[src/rtl/digit_scan_ctrl.sv]
// Multiplexed display scan controller: drives a 2-to-4 digit decoder with a
// dwell/blank timed enable, skipping masked-off digits and flagging frame starts.
module digit_scan_ctrl #(
    parameter int unsigned DWELL = 50000,
    parameter int unsigned BLANK = 2
) (
    input  logic       clk,
    input  logic       rst_n,
    input  logic       run,
    input  logic [3:0] mask,
    output logic       en,
    output logic [1:0] a,
    output logic       frame
);

    localparam int unsigned CW = 20;
    localparam logic [CW-1:0] DWELL_LD = CW'(DWELL - 1);
    localparam logic [CW-1:0] BLANK_LD = (BLANK > 0) ? CW'(BLANK - 1) : '0;

    typedef enum logic [1:0] {
        IDLE = 2'd0,
        SHOW = 2'd1,
        GAP  = 2'd2
    } state_t;

    state_t        state_q, state_d;
    logic [CW-1:0] cnt_q, cnt_d;
    logic          en_q, en_d;
    logic [1:0]    a_q, a_d;
    logic          frame_q, frame_d;
    logic          advance;
    logic [1:0]    aNext;

    function automatic logic [1:0] lowestIdx(input logic [3:0] m);
        logic [1:0] res;
        res = 2'd0;
        for (int i = 3; i >= 0; i--) begin
            if (m[i]) res = 2'(i);
        end
        return res;
    endfunction

    // Circular search after cur; offset 4 wraps back onto cur itself and is
    // checked first so that any nearer set bit overrides it.
    function automatic logic [1:0] nextIdx(input logic [1:0] cur, input logic [3:0] m);
        logic [1:0] res;
        logic [1:0] idx;
        res = cur;
        for (int i = 4; i >= 1; i--) begin
            idx = cur + 2'(i);
            if (m[idx]) res = idx;
        end
        return res;
    endfunction

    assign aNext = nextIdx(a_q, mask);

    always_comb begin
        state_d = state_q;
        cnt_d   = cnt_q;
        a_d     = a_q;
        frame_d = 1'b0;
        advance = 1'b0;

        case (state_q)
            IDLE: begin
                if (run && (mask != 4'd0)) begin
                    state_d = SHOW;
                    cnt_d   = DWELL_LD;
                    a_d     = lowestIdx(mask);
                end
            end
            SHOW: begin
                if (!run) begin
                    state_d = IDLE;
                    cnt_d   = '0;
                end else if (cnt_q == '0) begin
                    if (BLANK > 0) begin
                        state_d = GAP;
                        cnt_d   = BLANK_LD;
                    end else begin
                        advance = 1'b1;
                    end
                end else begin
                    cnt_d = cnt_q - 1'b1;
                end
            end
            GAP: begin
                if (!run) begin
                    state_d = IDLE;
                    cnt_d   = '0;
                end else if (cnt_q == '0) begin
                    advance = 1'b1;
                end else begin
                    cnt_d = cnt_q - 1'b1;
                end
            end
            default: begin
                state_d = IDLE;
                cnt_d   = '0;
            end
        endcase

        if (advance) begin
            if (mask == 4'd0) begin
                state_d = IDLE;
                cnt_d   = '0;
            end else begin
                state_d = SHOW;
                cnt_d   = DWELL_LD;
                a_d     = aNext;
                frame_d = (aNext <= a_q);
            end
        end

        en_d = (state_d == SHOW);
    end

    always_ff @(posedge clk or negedge rst_n) begin
        if (!rst_n) begin
            state_q <= IDLE;
            cnt_q   <= '0;
            en_q    <= 1'b0;
            a_q     <= 2'b00;
            frame_q <= 1'b0;
        end else begin
            state_q <= state_d;
            cnt_q   <= cnt_d;
            en_q    <= en_d;
            a_q     <= a_d;
            frame_q <= frame_d;
        end
    end

    assign en    = en_q;
    assign a     = a_q;
    assign frame = frame_q;

endmodule

[config.mk]
export PLATFORM = asap7
export DESIGN_NAME = digit_scan_ctrl
export DESIGN_NICKNAME = d
export VERILOG_FILES = /design/src/rtl/digit_scan_ctrl.sv
export SDC_FILE = /design/constraint.sdc
export NUM_CORES = 1
export LEC_CHECK = 0
export BUFFER_PORTS_ARGS = -buffer_cell BUFx2_ASAP7_75t_R
export CORE_AREA = 1 1 8.4 8.6
export CORNER = TC
export DETAILED_ROUTE_END_ITERATION = 7
export DIE_AREA = 0 0 9.4 9.6
export GPL_TIMING_DRIVEN = 0
export PLACE_DENSITY_LB_ADDON = 0.25
export SYNTH_ARGS = -nofsm -noshare
export SYNTH_HDL_FRONTEND = slang
export SYNTH_SLANG_ARGS = --single-unit
[constraint.sdc]
# times in ps, capacitances in fF
create_clock -name clk -period 600 [get_ports clk]
set_input_delay 150 -clock clk [delete_from_list [all_inputs] [get_ports clk]]
set_output_delay 150 -clock clk [all_outputs]
set_load 1 [all_outputs]
==> results.tsv <==
stage	metric	value	unit
outcome	outcome	finished, final reports clean	
power_and_ir_drop	p_per_area	3634	nW/um^2
yosys	ys_seq_elements	25	
die	die_w	9.400	um
clock_tree	clockBufferDepth	2	
route	vias	1841	
layout	finish.utilization	56.32	%
hold_path	hold_path_depth	1	
worst_setup_path	cp_max_fo	9	
yosys	avgSynthCellArea	0.1437	sq um
clock_tree	numCtsBuffers	3	
timing	fmax	2875	MHz
route	wl_m3	227	um
power_and_ir_drop	p_leak	21.16	nW
place	post-dp-hpwl	323.4	um
clock_tree	ctsHoldBuffers	0	
power_and_ir_drop	vdd_drop_max	1025	uV
timing	fin_crit_sh	57.97	%
worst_setup_path	rrSetupSlack	301	ps
worst_setup_path	critPathKind	flop to output port	
worst_setup_path	cp-end-kind	output port	
die	core_area	53.54	sq um
timing	worst_clock_skew	6.170	ps
place	gp_congestion	0.5232	
route	finalWirelength	446	um
clock_tree	clk_pin_slew	46	ps
clock_tree	cts_root_buf	BUFx2	
timing	setup_violations	0	
run	timing.max_cap.violations	0	
die	row_count	27	
worst_setup_path	cp.required	450	ps
place	placement.io_buffers	9	
place	dpl_cell_area	29.73	sq um
clock_tree	cts_post_setup_buffers_inserted	0	
timing	whs	65.24	ps
yosys	yosys.area.top_type	DFFASRHQNx1	
yosys	netlist_area	26.45	sq um
yosys	synth_top_area_share	35.83	%
die	num_io_pins	11	
yosys	synth-async-reset-ratio	100.0	%
clock_tree	cts_tree	done	
layout	layout_common_cells	25 x DFFASRHQNx1, 25 x TIEHIx1, 20 x INVx1	
clock_tree	clock_sinks	25	
route	drt_drc_violations_left	0	
yosys	synth_ff_type	DFFASRHQNx1	
yosys	ys_warn_count	1	
global_route	grt_pass1_wl	736	um
route	viasPerCell	6.695	
worst_setup_path	regToRegStartpoint	cnt_q[9]$_DFFE_PN0P_	
worst_setup_path	critical_path_arrival	198	ps
clock_tree	clk_latency	51	ps
layout	synthToLayoutAreaGrowth	14.00	%
layout	fin_area	30.15	sq um
layout	fin_nets	229	
layout	layout.cells.non_filler	275	
route	m4WireLength	30	um
yosys	postSynthCellCount	184	
layout	diodes	0	
global_route	overflow	0	
route	ant_nets	0	
timing	final-hold-violation-count	0	
worst_setup_path	ff2ff_path_depth	6	
die	die-area	90.24	sq um
route	wl_per_cell	1.622	um
route	drt_iter0_markers	46	
global_route	grt_max_degree	26	
timing	rsz0062_at_grt	false	
timing	worstMarginPinSlew	110.6	ps
layout	drive_gt1_share	28.51	%
hold_path	hold-path-endpoint	cnt_q[3]$_DFFE_PN0P_	
clock_tree	cts-resized-gates	0	
worst_setup_path	start_kind	flop	
route	drt-m2-wl	182	um
global_route	gr-usage-all-layers	6.320	%
yosys	synth_cell_type_count	40	
die	die-height	9.600	um
worst_setup_path	rr_endpoint	cnt_q[6]$_DFFE_PN0P_	
place	dp_cells	271	
die	start_util	49.40	%
global_route	grt_pass1_vias	1683	
timing	tns	0	ps
hold_path	hp-start	cnt_q[3]$_DFFE_PN0P_	
timing	drv_slew	0	
timing	relSlewSlack	65.43	%
route	dr.pass1.iters	3	
clock_tree	h-tree-depth	1	
timing	fin_crit	347.8	ps
yosys	ys_top_cells_by_area	DFFASRHQNx1 36%, AND4x1 4.6%, AO21x1 4.3%	
yosys	synth-seq-area-share	35.83	%
hold_path	hold_path_class	flop to flop	
## cells by family after synthesis
logic type | synth area share, %
fa+ha+maj | 0.9923
simple gates | 25.85
flops | 35.83
compound gates | 25.03
buf+inv | 8.269
other cells | 0.1654
xor+xnor | 3.859
## layer usage
layer,track usage [%],share of wire [%],vias up
M7,0,0,-
M2,15.20,41,1042
M3,13.05,51,81
M4,1.323,6.7,12
M1,-,-,706
M6,0,0,0
M5,0.9250,1.3,0
## cell type report
| type | count | area (sq um) |
|---|---|---|
| Fill cell | 300 | 23.39 |
| Multi-Input combinational cell | 129 | 14.74 |
| Sequential cell | 25 | 9.477 |
| Tap cell | 54 | 1.575 |
| Buffer | 9 | 1.312 |
| Tie cell | 25 | 1.094 |
| Inverter | 20 | 0.8748 |
| Timing Repair Buffer | 9 | 0.6561 |
| Clock buffer | 4 | 0.4228 |
## where the power goes
part           switching, mW  internal, mW
Sequential           0.00546        0.0376
Combinational         0.0213        0.0177
Clock                 0.0153        0.0122
Total                 0.0420        0.0675
## worst max-delay path by stage
stage / startpoint / to / cells after the start / slack [ps]
floorplan: mask[2] / cnt_q[12]$_DFFE_PN0P_ / 6 / 263
global placement: mask[2] / cnt_q[12]$_DFFE_PN0P_ / 7 / 222
detailed placement: mask[2] / cnt_q[12]$_DFFE_PN0P_ / 7 / 222
CTS: state_q[0]$_DFF_PN0_ / en / 3 / 251
global route: state_q[0]$_DFF_PN0_ / en / 3 / 244
finish: state_q[0]$_DFF_PN0_ / en / 3 / 252
## synthesized netlist by cell type, drive strengths merged, types with 3 or more instances
cell and instances:
AND2 8, XNOR2 5, NAND3 3, AO22 3, DFFASRHQN 25, AOI21 7, OA21 9, AO21 13
INV 20, NAND2 11, OAI21 5, OA211 4, NOR2 5, AND4 17, AOI22 7, OR2 3
BUF 9, AND3 13
## worst max-delay path, stage by stage (launching register included)
cell and delay [ps]:
DFFASRHQNx1 65, BUFx3 31, INVx1 24, BUFx2 25
## registers in the layout (all words and copies together), names as in the netlist
name / count
frame: 1
cnt_q: 20
state_q: 2
a: 2
## metrics by stage
step / setup WS [ps] / power (mW)
after floorplan: 262.8 / 0.07705
after global placement: 221.6 / 0.08301
after detailed placement: 222.2 / 0.08322
after CTS: 251.3 / 0.1102
after global routing: 243.7 / 0.1136
final: 252.2 / 0.1096
No activity file was read; power rests on OpenSTA's default activity.
